[config.mk]
export PLATFORM = asap7
export DESIGN_NAME = nubus_cpu_bridge
export DESIGN_NICKNAME = d
export VERILOG_FILES = /design/src/rtl/nubus_cpu_bridge.sv
export SDC_FILE = /design/constraint.sdc
export NUM_CORES = 1
export LEC_CHECK = 0
export BUFFER_PORTS_ARGS = -buffer_cell BUFx2_ASAP7_75t_R
export CAP_MARGIN = 40
export CORE_UTILIZATION = 60
export CORNER = BC
export DETAILED_ROUTE_END_ITERATION = 12
export PLACE_DENSITY = 0.93
export SKIP_LAST_GASP = 1
export SLEW_MARGIN = 10
export SYNTH_ARGS = -nofsm -noshare
export SYNTH_HDL_FRONTEND = slang
export SYNTH_SLANG_ARGS = --single-unit
[constraint.sdc]
# times in ps, capacitances in fF
create_clock -name nub_clkn -period 630 [get_ports nub_clkn]
set_input_delay 126 -clock nub_clkn [delete_from_list [all_inputs] [get_ports nub_clkn]]
set_output_delay 126 -clock nub_clkn [all_outputs]
set_load 2 [all_outputs]
[src/rtl/nubus_cpu_bridge.sv]
// Processor-side request bridge for the NuBus controller CPU port.
// Posts writes through a small FIFO, holds reads behind them and re-issues try-again transactions.
module nubus_cpu_bridge #(
    parameter int DEPTH        = 4,
    parameter int RETRY_MAX    = 3,
    parameter int TRYAGAIN_BIT = 1
) (
    input  logic                       nub_clkn,
    input  logic                       nub_resetn,
    input  logic                       pcpu_valid,
    input  logic [31:0]                pcpu_addr,
    input  logic [31:0]                pcpu_wdata,
    input  logic [3:0]                 pcpu_wstrb,
    output logic                       pcpu_ready,
    output logic [31:0]                pcpu_rdata,
    output logic                       pcpu_error,
    output logic                       nbc_valid,
    output logic [31:0]                nbc_addr,
    output logic [31:0]                nbc_wdata,
    output logic [3:0]                 nbc_write,
    input  logic                       nbc_ready,
    input  logic [31:0]                nbc_rdata,
    input  logic [3:0]                 nbc_errors,
    output logic                       nbc_eclr,
    output logic                       post_err,
    input  logic                       post_err_clr,
    output logic [$clog2(DEPTH+1)-1:0] fifo_level,
    output logic                       busy
);
    localparam int PTR_W = $clog2(DEPTH);
    localparam int LVL_W = $clog2(DEPTH + 1);
    localparam int RC_W  = $clog2(RETRY_MAX + 2);
    localparam logic [LVL_W-1:0] FULL_LVL  = LVL_W'(DEPTH);
    localparam logic [RC_W-1:0]  RETRY_LIM = RC_W'(RETRY_MAX);
    localparam logic [3:0]       TRY_MASK  = 4'(1 << TRYAGAIN_BIT);

    typedef enum logic [2:0] {IDLE, ISSUE, WAIT, CLEAR, GAP, RESP} state_t;

    state_t           state;
    state_t           state_nx;
    logic [67:0]      fifo_mem [DEPTH];
    logic [67:0]      head;
    logic [PTR_W-1:0] wr_ptr;
    logic [PTR_W-1:0] rd_ptr;
    logic [LVL_W-1:0] level;
    logic             fifo_empty;
    logic             fifo_full;
    logic             req_block;
    logic             wr_ack;
    logic [31:0]      iss_addr;
    logic [31:0]      iss_wdata;
    logic [3:0]       iss_strb;
    logic [RC_W-1:0]  retry_cnt;
    logic             fatal;
    logic [31:0]      rdata_q;
    logic             is_read;
    logic             rd_inflight;
    logic             push;
    logic             pop;
    logic             rd_latch;
    logic             retry_inc;
    logic             go_fatal;
    logic             rd_ok;
    logic             set_perr;

    assign fifo_empty  = (level == '0);
    assign fifo_full   = (level == FULL_LVL);
    assign head        = fifo_mem[rd_ptr];
    assign is_read     = (iss_strb == 4'b0);
    assign rd_inflight = (state != IDLE) && is_read;
    assign push        = pcpu_valid && (pcpu_wstrb != 4'b0) && !fifo_full
                         && !rd_inflight && !req_block;

    always_ff @(negedge nub_clkn or negedge nub_resetn) begin
        if (!nub_resetn) begin
            state <= IDLE;
        end else begin
            state <= state_nx;
        end
    end

    always_comb begin
        state_nx  = state;
        pop       = 1'b0;
        rd_latch  = 1'b0;
        retry_inc = 1'b0;
        go_fatal  = 1'b0;
        rd_ok     = 1'b0;
        set_perr  = 1'b0;
        case (state)
            IDLE: begin
                if (!fifo_empty) begin
                    pop      = 1'b1;
                    state_nx = ISSUE;
                end else if (pcpu_valid && (pcpu_wstrb == 4'b0) && !req_block) begin
                    rd_latch = 1'b1;
                    state_nx = ISSUE;
                end
            end
            ISSUE: state_nx = WAIT;
            WAIT: begin
                if (nbc_ready) begin
                    if (nbc_errors == 4'b0) begin
                        rd_ok    = is_read;
                        state_nx = is_read ? RESP : IDLE;
                    end else if ((nbc_errors == TRY_MASK) && (retry_cnt < RETRY_LIM)) begin
                        retry_inc = 1'b1;
                        state_nx  = CLEAR;
                    end else begin
                        go_fatal = 1'b1;
                        state_nx = CLEAR;
                    end
                end
            end
            CLEAR: begin
                if (!fatal) begin
                    state_nx = GAP;
                end else if (is_read) begin
                    state_nx = RESP;
                end else begin
                    set_perr = 1'b1;
                    state_nx = IDLE;
                end
            end
            GAP:     state_nx = WAIT;
            RESP:    state_nx = IDLE;
            default: state_nx = IDLE;
        endcase
    end

    // Storage needs no reset: only entries between the pointers are ever read.
    always_ff @(negedge nub_clkn) begin
        if (push) begin
            fifo_mem[wr_ptr] <= {pcpu_addr, pcpu_wdata, pcpu_wstrb};
        end
    end

    always_ff @(negedge nub_clkn or negedge nub_resetn) begin
        if (!nub_resetn) begin
            wr_ptr <= '0;
            rd_ptr <= '0;
            level  <= '0;
        end else begin
            if (push) begin
                wr_ptr <= wr_ptr + 1'b1;
            end
            if (pop) begin
                rd_ptr <= rd_ptr + 1'b1;
            end
            case ({push, pop})
                2'b10:   level <= level + 1'b1;
                2'b01:   level <= level - 1'b1;
                default: ;
            endcase
        end
    end

    // A request that has been acknowledged must drop valid once before another can be taken.
    always_ff @(negedge nub_clkn or negedge nub_resetn) begin
        if (!nub_resetn) begin
            req_block <= 1'b0;
            wr_ack    <= 1'b0;
        end else begin
            wr_ack <= push;
            if (push || ((state == RESP) && pcpu_valid)) begin
                req_block <= 1'b1;
            end else if (!pcpu_valid) begin
                req_block <= 1'b0;
            end
        end
    end

    always_ff @(negedge nub_clkn or negedge nub_resetn) begin
        if (!nub_resetn) begin
            iss_addr  <= '0;
            iss_wdata <= '0;
            iss_strb  <= '0;
            retry_cnt <= '0;
            fatal     <= 1'b0;
            rdata_q   <= '0;
        end else begin
            if (pop) begin
                {iss_addr, iss_wdata, iss_strb} <= head;
                retry_cnt <= '0;
                fatal     <= 1'b0;
            end else if (rd_latch) begin
                iss_addr  <= pcpu_addr;
                iss_wdata <= pcpu_wdata;
                iss_strb  <= 4'b0;
                retry_cnt <= '0;
                fatal     <= 1'b0;
            end
            if (retry_inc) begin
                retry_cnt <= retry_cnt + 1'b1;
            end
            if (go_fatal) begin
                fatal <= 1'b1;
            end
            if (rd_ok) begin
                rdata_q <= nbc_rdata;
            end
        end
    end

    always_ff @(negedge nub_clkn or negedge nub_resetn) begin
        if (!nub_resetn) begin
            post_err <= 1'b0;
        end else if (set_perr) begin
            post_err <= 1'b1;
        end else if (post_err_clr) begin
            post_err <= 1'b0;
        end
    end

    assign nbc_valid  = (state == WAIT);
    assign nbc_eclr   = (state == CLEAR);
    assign nbc_addr   = iss_addr;
    assign nbc_wdata  = iss_wdata;
    assign nbc_write  = iss_strb;
    assign pcpu_ready = wr_ack || (state == RESP);
    assign pcpu_error = (state == RESP) && fatal;
    assign pcpu_rdata = ((state == RESP) && !fatal) ? rdata_q : 32'h0;
    assign fifo_level = level;
    assign busy       = (state != IDLE) || !fifo_empty;

endmodule

Yosys cells after proc, flatten, opt, wreduce, memory -nomap -nowiden --
Memory sizes are Yosys's and may differ from the RTL's. Cells that the tools add are included.
Storage, ports and cells: bits in registers 117, input port bits 109, memories kept 1, RAM bits 272
Operators by class: mux-type cells 46, reductions and logical operators 33, $lt $le $gt $ge 1, equality and inequality tests 12, $add $sub $neg 5
Memories:
- fifo_mem | depth 4, width 68, read ports 1, clocked after Yosys merged registers in 0, wr ports 1, RTL line 41 | logic [67:0] fifo_mem [DEPTH];
Operators with widths (count):
- two-way mux 32 bit | 5
- two-way mux 1 bit | 28
- two-way mux 3 bit | 9
- logical NOT 4 bit | 3
- case mux 3 bit (4 select lines) | 1
- logical AND 1 bit | 11
- == test 3 bit (second input constant) | 3
- nonzero test 3 bit | 3
- two-way mux 4 bit | 2
- adder 3 x 1 -> 3 bit (second input constant) | 2
- == test 3 x 2 -> 1 bit (second input constant) | 2
- logical NOT 3 bit | 2
- case mux 3 bit (2 select lines) | 1
- nonzero test 2 bit | 3
- logical NOT 1 bit | 5
- adder 2 x 1 -> 2 bit (second input constant) | 2
- == test 4 x 2 -> 1 bit (second input constant) | 1
- != test 2 x 1 -> 1 bit (second input constant) | 2
- nonzero test 4 bit | 1
- == test 3 x 1 -> 1 bit (second input constant) | 1
- logical OR 1 bit | 3
- < comparator 3 x 2 -> 1 bit (second input constant) | 1
- != test 3 bit (second input constant) | 1
- subtractor 3 x 1 -> 3 bit (second input constant) | 1
- 4 further kinds | 4

Longest topological paths before layout --
Gate-level depths: netlist of run 1.
depth after elaboration 9, gate-level depth with buffers 9

==> impl_results.md, run 1 <==
- Crit path buf inv count: 3
- Routability congestion estimate: around 0.57
- DR DRC count: 0
- DRT M2 WL: 1790 um
- Final hold violations: 0
- Worst Path Arrival: between 500 and 600 ps
- Ant diodes: 0
- Cells after Synth: about 1.9k
- Cells along the critical path: INVx2, OR3x2, OR2x6, BUFx12f, NOR2x2, BUFx3
- CTS Buf Count: 46
- Slew headroom: about 47%
- Final Cell Area: 303 um^2
- Final setup fails: 37
- Final wirelength: between 5000 and 6000 um
- Worst Max-Slew Pin Slew: between 150 and 200 ps
- Initial drt markers: ~340
- Die X: 22.8 um
- Synthesized area: between 200 and 300 um^2
- CP required: around 500 ps
- CP max stage cell: DFFASRHQNx1
- Most common cell after layout, fill and taps aside: INVx1
- Clock sink count: 388
- Unique masters post-synth: 28
- Die ar.: around 520 um^2
- Clock transition at path regs: around 7.4 ps
- Synthesized flop and latch total: between 300 and 400
- Crit Path Class: register to primary output
- RSZ-0062 raised after global routing: true
- Outcome: finished, violations left
- CP Capture Type: primary output
- Fin worst setup slack: -49.0 ps
- M4 routed WL: 564 um
- I/O pins: around 220
- CP max stage delay: 45 ps
- Total global routing overflow: 0
- Layout Utilization: between 70% and 80%
- Most frequent cells in the layout: 341 x INVx1, 295 x NOR2x1, 272 x DFFLQNx1
- Async S/R FF share, synth: 29.9%
- Seq/Total Area, Yosys: roughly 47%
- Cell family with most CP delay: simple AND/OR/NAND/NOR gates
- Setup slack, reg-to-reg: roughly 300 ps
- # Max-Cap Violations: 0
- CTS tree: built
- DRT Pass-1 Iters: 4
- Crit start category: register
- Die height: roughly 23 um
- Initial core utilization: between 60% and 70%
- Yosys warning count: 1
- Routed vias/inst: 7.14
- Violated checks: negative setup slack
- Clk_skew: about 13 ps
- Placed inst area: 281 um^2
- Clock buffer depth: 3
- Largest net degree at the start of global routing: 89
- Clock Latency Late Sink: about 86 ps
- Main flop type after synthesis: DFFLQNx1
- Growth of design area from synthesis to finish: 16.3%
- H-tree levels: 2
- GRT Overall Usage: a little under an eighth
- Placeable core area: approximately 430 um^2
- Power Dens Cells: about 18000 nW/um^2
- CP max FO: 8
- Worst Hold Margin: approximately 49 ps
- Final ANT Viol Nets: 0
- Maximum VDD drop: ~5400 uV
- Share of cells above drive strength 1: approximately 35%
- Vias in the first global route: roughly 18k
- Leak: roughly 180 nW
- Cell Rows: between 70 and 80
- Pins Over Slew Limit: 0
- First-pass GRT wire length: about 8400 um
- Routed vias: 18.5k
- Routed wire length per instance: about 2.1 um
- Hold Path Class: register to register
- Fin nets: ~2.5k
- Root Driver: BUFx4
- Detailed placer's ending HPWL: 3560 um
- Routed wl M3: 2790 um
- I/O Buffers: between 200 and 250
- Avg Cell Area, Syn: 0.134 um^2
==> layer usage <==
metal	vias up	global-route usage, %
M2	9852	26.1
M1	7126	-
M5	2	3.69
M7	-	0
M6	0	0
M4	238	2.56
M3	1235	26.0
==> area by class of cell <==
class	instances	area [um^2]
Timing Repair Buffer	319	28.9
Multi-Input combinational cell	1184	114
Tie cell	116	5.07
Inverter	222	9.74
Clock buffer	80	11.9
Fill cell	1887	123
Sequential cell	388	123
Clock inverter	122	5.39
Tap cell	152	4.43
==> sequential cells by signal, indices dropped and copies added, names as in the netlist <==
name / cells
rdata_q: 32
wr_ptr: 2
fifo_mem: 272
fatal: 1
retry_cnt: 2
nbc_write: 4
rd_ptr: 2
nbc_addr: 32
fifo_level: 3
req_block: 1
state: 3
nbc_wdata: 32
wr_ack: 1
post_err: 1
==> report_power, final <==
part	total (mW)	switching [mW]	internal (mW)	leakage [nW]
logic	2.56	1.12	1.44	112
clock network	0.931	0.422	0.509	12.0
registers	2.07	0.332	1.74	56.3
total	5.56	1.87	3.69	180
==> synthesized netlist by cell type (7+ instances only) <==
cell type / n / area, um^2
OA21x2: 163 / 16.6
BUFx4f: 15 / 1.75
AO21x1: 169 / 14.8
NOR2x1: 313 / 27.4
INVx1: 223 / 9.75
XNOR2x2: 7 / 1.12
BUFx2: 80 / 5.83
AO21x2: 120 / 12.2
AND3x1: 8 / 0.700
DFFASRHQNx1: 116 / 44.0
OA211x2: 135 / 15.7
BUFx3: 28 / 2.45
OR3x1: 66 / 5.77
NAND2x1: 172 / 15.0
DFFLQNx1: 272 / 79.3
BUFx12f: 15 / 3.94
==> repair_timing <==
action	4_1_cts	5_1_grt
hold buffers	0	0
pin swaps	4	4
setup buffers	16	7
endpoints found under the setup margin	38	38
resized for setup	65	18
cloned	3	0
==> worst register-to-register path, stage delays in order, from the launching register on <==
cell and delay, ps:
DFFASRHQNx1 38, BUFx3 51, INVx1 78, BUFx3 42, OA211x2 60, OR3x1 23, OA21x2 15, OA21x2 13
==> through the flow <==
step / setup TNS [ps] / power [mW] / std cells / setup slack (ps)
final: -1538 / 5.56 / 2583 / -49.0
after global placement: 0 / 4.55 / 2356 / 9.83
after floorplan: 0 / 4.30 / 2054 / 10.7
after CTS: -1418 / 5.53 / 2578 / -43.5
after detailed placement: 0 / 4.61 / 2358 / 8.79
after global routing: -1891 / 5.73 / 2583 / -57.3
==> logic make-up (layout without fill, tap and decap cells) <==
logic type,Yosys count,in the layout,share of synthesized area [%]
AO/OA/AOI/OAI,598,598,23.3
AND/OR/NAND/NOR,579,579,19.6
flip-flops,388,388,47.3
buffers and inverters,366,743,9.38
XOR/XNOR,7,7,0.431
other,1,116,0.0168
==> worst paths after layout <==
path,start,to,cells after the start
max,state[1],pcpu_rdata[30],6
min,nbc_wdata[17],nbc_wdata[17],2
max reg2reg,rd_ptr[0],nbc_wdata[5],7
min reg2reg,nbc_wdata[17],nbc_wdata[17],2
max in group asynchronous,nub_resetn,nbc_wdata[17],2
min in group asynchronous,nub_resetn,nbc_wdata[1],1
Note: power is estimated with default switching activity, not from simulation.
==> inputs of run 2 (changes only) <==
--- a/constraint.sdc
+++ b/constraint.sdc
@@ -3,3 +3,3 @@
 set_input_delay 126 -clock nub_clkn [delete_from_list [all_inputs] [get_ports nub_clkn]]
 set_output_delay 126 -clock nub_clkn [all_outputs]
-set_load 2 [all_outputs]
+set_load 5 [all_outputs]
==> run 2 against run 1 <==
Compared with the run above:
- the run still ends with negative setup slack unresolved
- routed wire length up 1.6%
- clock power decreased by 4.2%
- non-clock buffer count down 2
- via count about the same
- register-to-register slack barely moved
- hold slack is essentially flat
- sequential cell count unchanged
- first-iteration DRC count is 6.2% higher
- critical path type unchanged
- largest cell class unchanged
==> impl_results.md, run 2 (synthesized netlist as in run 1, its figures left out) <==
- Worst Path Arrival: ~560 ps
- Root Driver: BUFx4
- Final ANT Viol Nets: 0
- Worst Hold Margin: 49.0 ps
- Crit start category: register
- Most common cell after layout, fill and taps aside: INVx1
- CP Capture Type: primary output
- Crit Path Class: register to primary output
- Most frequent cells in the layout: 337 x INVx1, 286 x NOR2x1, 272 x DFFLQNx1
- Detailed placer's ending HPWL: 3550 um
- Total global routing overflow: 0
- Pins Over Slew Limit: 0
- H-tree levels: 2
- Leak: around 180 nW
- Gate power share: 47.4%
- DR DRC count: 0
- Routed vias/inst: approximately 7.2
- Ant diodes: 0
- Slew headroom: around half
- Die height: 22.8 um
- Hold Path Class: register to register
- GRT Overall Usage: a little under an eighth
- CP max stage delay: 45 ps
- Routability congestion estimate: between 0.5 and 0.6
- # fillers: about 1.8k
- CTS tree: built
- Worst Max-Slew Pin Slew: 155 ps
- Routed wire length per instance: between 2 and 2.5 um
- Clock power share: 15.8%
- Area occupied by multi-input gates: 115 um^2
- I/O Buffers: ~220
- Cell Rows: 76
- Clock buffer depth: 3
- # Max-Cap Violations: 0
- CP required: 504 ps
- Placed inst area: ~280 um^2
- Fin worst setup slack: -52.1 ps
- Placement Setup Slack: slightly below 9 ps
- Maximum VDD drop: between 5000 and 6000 uV
- Final setup fails: 37
- Max reg flops: 272
- Vias in the first global route: between 15k and 20k
- Switch share: between 30% and 40%
- Die ar.: roughly 520 um^2
- First-pass GRT wire length: 8390 um
- Most flops, register: fifo_mem
- CP max FO: 8
- DRT Pass-1 Iters: 4
- Clock Latency Late Sink: 86 ps
- Clock transition at path regs: roughly 7.4 ps
- CP max stage cell: DFFASRHQNx1
- Register area: 123 um^2
- Initial drt markers: 362
- Fin nets: 2499
- Final hold violations: 0
- Final Cell Area: 304 um^2
- Layout Utilization: a little over 70%
- Outcome: finished, violations left
- Clock sink count: 388
- Routed vias: 18.5k
- Largest net degree at the start of global routing: between 80 and 90
- CTS Buf Count: 45
- Violated checks: negative setup slack
- Placeable core area: ~430 um^2
- DRT M2 WL: between 1500 and 2000 um
- Seq pwr share: between 30% and 40%
- I/O pins: 218
- Power Dens Cells: 18600 nW/um^2
- P_sw: about 2.0 mW
- Share of cells above drive strength 1: between 30% and 40%
- Internal Power: 3.66 mW
- Die X: between 20 and 25 um
- Initial core utilization: 61.1%
- Growth of design area from synthesis to finish: 16.7%
- RSZ-0062 raised after global routing: true
- Clk_skew: roughly 13 ps
- Final wirelength: about 5400 um
- Routed wl M3: 2800 um
- M4 routed WL: around 600 um
- Cells along the critical path: INVx2, OR3x2, OR2x6, BUFx12f, NOR2x2, BUFx4f
==> run 2: cell count changes in the layout (fill, tap and decap cells not counted), moves of 4 or more <==
cell    change
BUFx2       -5
INVx1       -4
BUFx3      -25
INVx3       +5
NOR2x2      +9
NOR2x1      -9
BUFx6f     +25
==> run 2: final timing paths <==
check	from	to	slack, ps	depth (start not counted)
worst max register to register	rd_ptr[0]	nbc_wdata[0]	303	7
max in group asynchronous	nub_resetn	nbc_wdata[22]	181	2
worst min register to register	post_err	post_err	49	2
min in group asynchronous	nub_resetn	nbc_wdata[1]	371	1
worst min-delay path	post_err	post_err	49	2
worst max-delay path	state[1]	pcpu_rdata[24]	-52	6
==> run 2: timing repair <==
action / in CTS / in global routing
gates resized for setup: 63 / 87
setup endpoints to repair: 37 / 39
pin swaps: 5 / 2
setup buffers: 14 / 7
hold buffers: 0 / 0
cloned: 1 / 2
==> run 2: worst max-delay path, delay by kind of cell, from the launching register on <==
family | cells | cell delay (ps)
simple gates | 3 | 60
flops | 1 | 45
buf+inv | 3 | 42
==> run 2: area by class of cell <==
cell class                      instances  share of cell area (%)
Clock buffer                           75                    3.58
Clock inverter                        124                    1.84
Inverter                              222                    3.21
Multi-Input combinational cell       1184                    37.8
Sequential cell                       388                    40.5
Tap cell                              152                    1.46
Tie cell                              116                    1.67
Timing Repair Buffer                  317                    9.92
==> run 2: metrics by stage <==
step	power (mW)	setup TNS, ps	instances
2_1_floorplan	4.41	0	2054
3_3_place_gp	4.66	0	2357
3_5_place_dp	4.72	0	2359
4_1_cts	5.59	-1546	2572
5_1_grt	5.82	-2000	2578
6_report	5.65	-1575	2578
==> run 2: power groups by stage <==
stage	sequential [mW]	combinational, mW	clock (mW)
final	2.08	2.68	0.892
after floorplan	2.06	2.30	0.0554
after global routing	2.10	2.78	0.938
after global placement	2.10	2.51	0.0554
after detailed placement	2.10	2.56	0.0554
after CTS	2.07	2.63	0.890
==> run 2: per-layer routing <==
layer  share of wire, %  up-vias  track usage (%)
M4                   11      247             2.82
M7                    0        -                0
M1                    -     7118                -
M3                   52     1253             25.6
M5                  4.0        0             3.23
M6                    0        0                0
M2                   33     9850             26.1
==> inputs of run 3 (changes only) <==
- CORE_UTILIZATION: 60 -> 59
- PLACE_DENSITY: 0.93 -> 0.87
- SKIP_LAST_GASP: 1 -> not set
- clock period: 630 -> 670 ps (I/O delays scaled with it)
==> run 3 against run 2 <==
Compared with the run above:
- the run ends with max-slew violations, negative setup slack unresolved
- sequential share of layout area increased by 0.27 points
- first-iteration DRC count grew 8.0%
- clock power decreased by 8.4%
- critical path type unchanged
- largest power group unchanged
==> impl_results.md, run 3 (synthesized netlist as in run 1, its figures left out) <==
- DR DRC count: 0
- Final ANT Viol Nets: 0
- Routed vias/inst: about 7
- Routability congestion estimate: between 0.5 and 0.6
- DRT M2 WL: ~1800 um
- Fin worst setup slack: -32.1 ps
- Final hold violations: 0
- Routed vias: approximately 18k
- Setup TNS Final: -962 ps
- Final setup fails: 35
- Setup slack, reg-to-reg: between 300 and 400 ps
- Worst Path Arrival: between 500 and 600 ps
- Clock sink count: a little under 400
- Register area: between 100 and 150 um^2
- Largest net degree at the start of global routing: 97
- Vias in the first global route: about 17k
- CP Capture Type: primary output
- Slew headroom: -10.2%
- M4 routed WL: 529 um
- Leak: approximately 180 nW
- Cells along the critical path: INVx2, OR3x2, OR2x6, BUFx12f, NOR2x1, BUFx3
- Root Driver: BUFx4
- Max reg flops: between 200 and 300
- Cell Rows: a little under 80
- I/O pins: approximately 220
- Total global routing overflow: 0
- Area occupied by multi-input gates: about 110 um^2
- Pwr Total: around 5.3 mW
- Maximum VDD drop: 6100 uV
- Final wirelength: 5120 um
- Crit start category: register
- RSZ-0062 raised after global routing: true
- DRT Pass-1 Iters: 4
- Most frequent cells in the layout: 341 x INVx1, 293 x NOR2x1, 272 x DFFLQNx1
- Die ar.: ~530 um^2
- Placeable core area: roughly 440 um^2
- Clock Latency Late Sink: between 80 and 90 ps
- Initial drt markers: slightly below 400
- CP max FO: 8
- Clock transition at path regs: approximately 8.4 ps
- Die X: 23.0 um
- Worst Hold Margin: 47.5 ps
- CP required: roughly 540 ps
- Power Dens Cells: approximately 17000 nW/um^2
- H-tree levels: 2
- CP max stage delay: ~44 ps
- Share of cells above drive strength 1: approximately a third
- I/O Buffers: between 200 and 250
- Die height: around 23 um
- Routed wire length per instance: around 2.0 um
- Hold Path Class: register to register
- Placement Setup Slack: 11.9 ps
- Outcome: finished, violations left
- Worst Max-Slew Pin Slew: ~350 ps
- GRT Overall Usage: between 10% and 20%
- CTS Buf Count: between 40 and 50
- Detailed placer's ending HPWL: 3360 um
- First-pass GRT wire length: around 8100 um
- CTS tree: built
- Most common cell after layout, fill and taps aside: INVx1
- Crit Path Class: register to primary output
- Fin nets: about 2.5k
- Routed wl M3: ~2600 um
- # fillers: 1956
- Clock buffer depth: 3
- Growth of design area from synthesis to finish: 15.9%
- Ant diodes: 0
- Clk_skew: between 10 and 15 ps
- Pins Over Slew Limit: 39
- Initial core utilization: around 60%
- # Max-Cap Violations: 0
- Violated checks: max-slew violations, negative setup slack
- CP max stage cell: DFFASRHQNx1
- Most flops, register: fifo_mem
-- run 3: cell count changes in the layout (fill, tap and decap cells not counted), sizes merged --
cell	delta
BUF	-17
INV	+2
-- run 3: what timing repair did --
item,CTS,global route
resized for setup,57,70
hold buffers,0,0
gates cloned,1,2
setup buffers,14,3
setup endpoints to repair,37,37
pin swaps,2,2
-- run 3: path summary, 6_finish.rpt --
kind / to / start / cells past startpoint
worst max register to register: nbc_wdata[16] / rd_ptr[1] / 6
max in group asynchronous: nbc_wdata[27] / nub_resetn / 2
worst min register to register: post_err / post_err / 2
min in group asynchronous: nbc_addr[25] / nub_resetn / 1
worst max-delay path: pcpu_rdata[0] / state[1] / 6
worst min-delay path: post_err / post_err / 2
-- run 3: metal layers --
layer | GRT usage (%) | up-vias | share of wire [%]
M7 | 0 | - | 0
M6 | 0 | 0 | 0
M5 | 3.28 | 0 | 3.8
M4 | 2.81 | 217 | 10
M3 | 23.6 | 1082 | 50
M2 | 25.3 | 9713 | 36
M1 | - | 7088 | -
-- run 3: final cells by class --
type | instances | share of cell area, %
well taps | 154 | 1.49
repair buffers | 303 | 9.55
multi-input cells | 1184 | 37.9
tie cells | 116 | 1.68
clock inverters | 126 | 1.86
flip-flops and latches | 388 | 40.8
inverters | 222 | 3.22
clock buffers | 72 | 3.47
-- run 3: where the power goes --
group          leakage (nW)  total [mW]  internal [mW]  switching (mW)
logic                   112        2.52           1.38            1.15
clock network          10.9       0.817          0.428           0.389
registers              56.3        1.95           1.64           0.307
total                   180        5.29           3.44            1.84
-- run 3: critical path, delay by kind of cell, from the launching register on --
family,cells,cell delay [ps]
and+or+nand+nor,3,57
buffers and inverters,3,43
DFF,1,44
-- run 3: per-stage QoR --
step	area, um^2	utilization [%]	cells
after global routing	302	69.4	2565
after detailed placement	280	64.3	2349
final	302	69.4	2565
after CTS	299	68.7	2561
after floorplan	266	-	2054
after global placement	280	64.2	2346
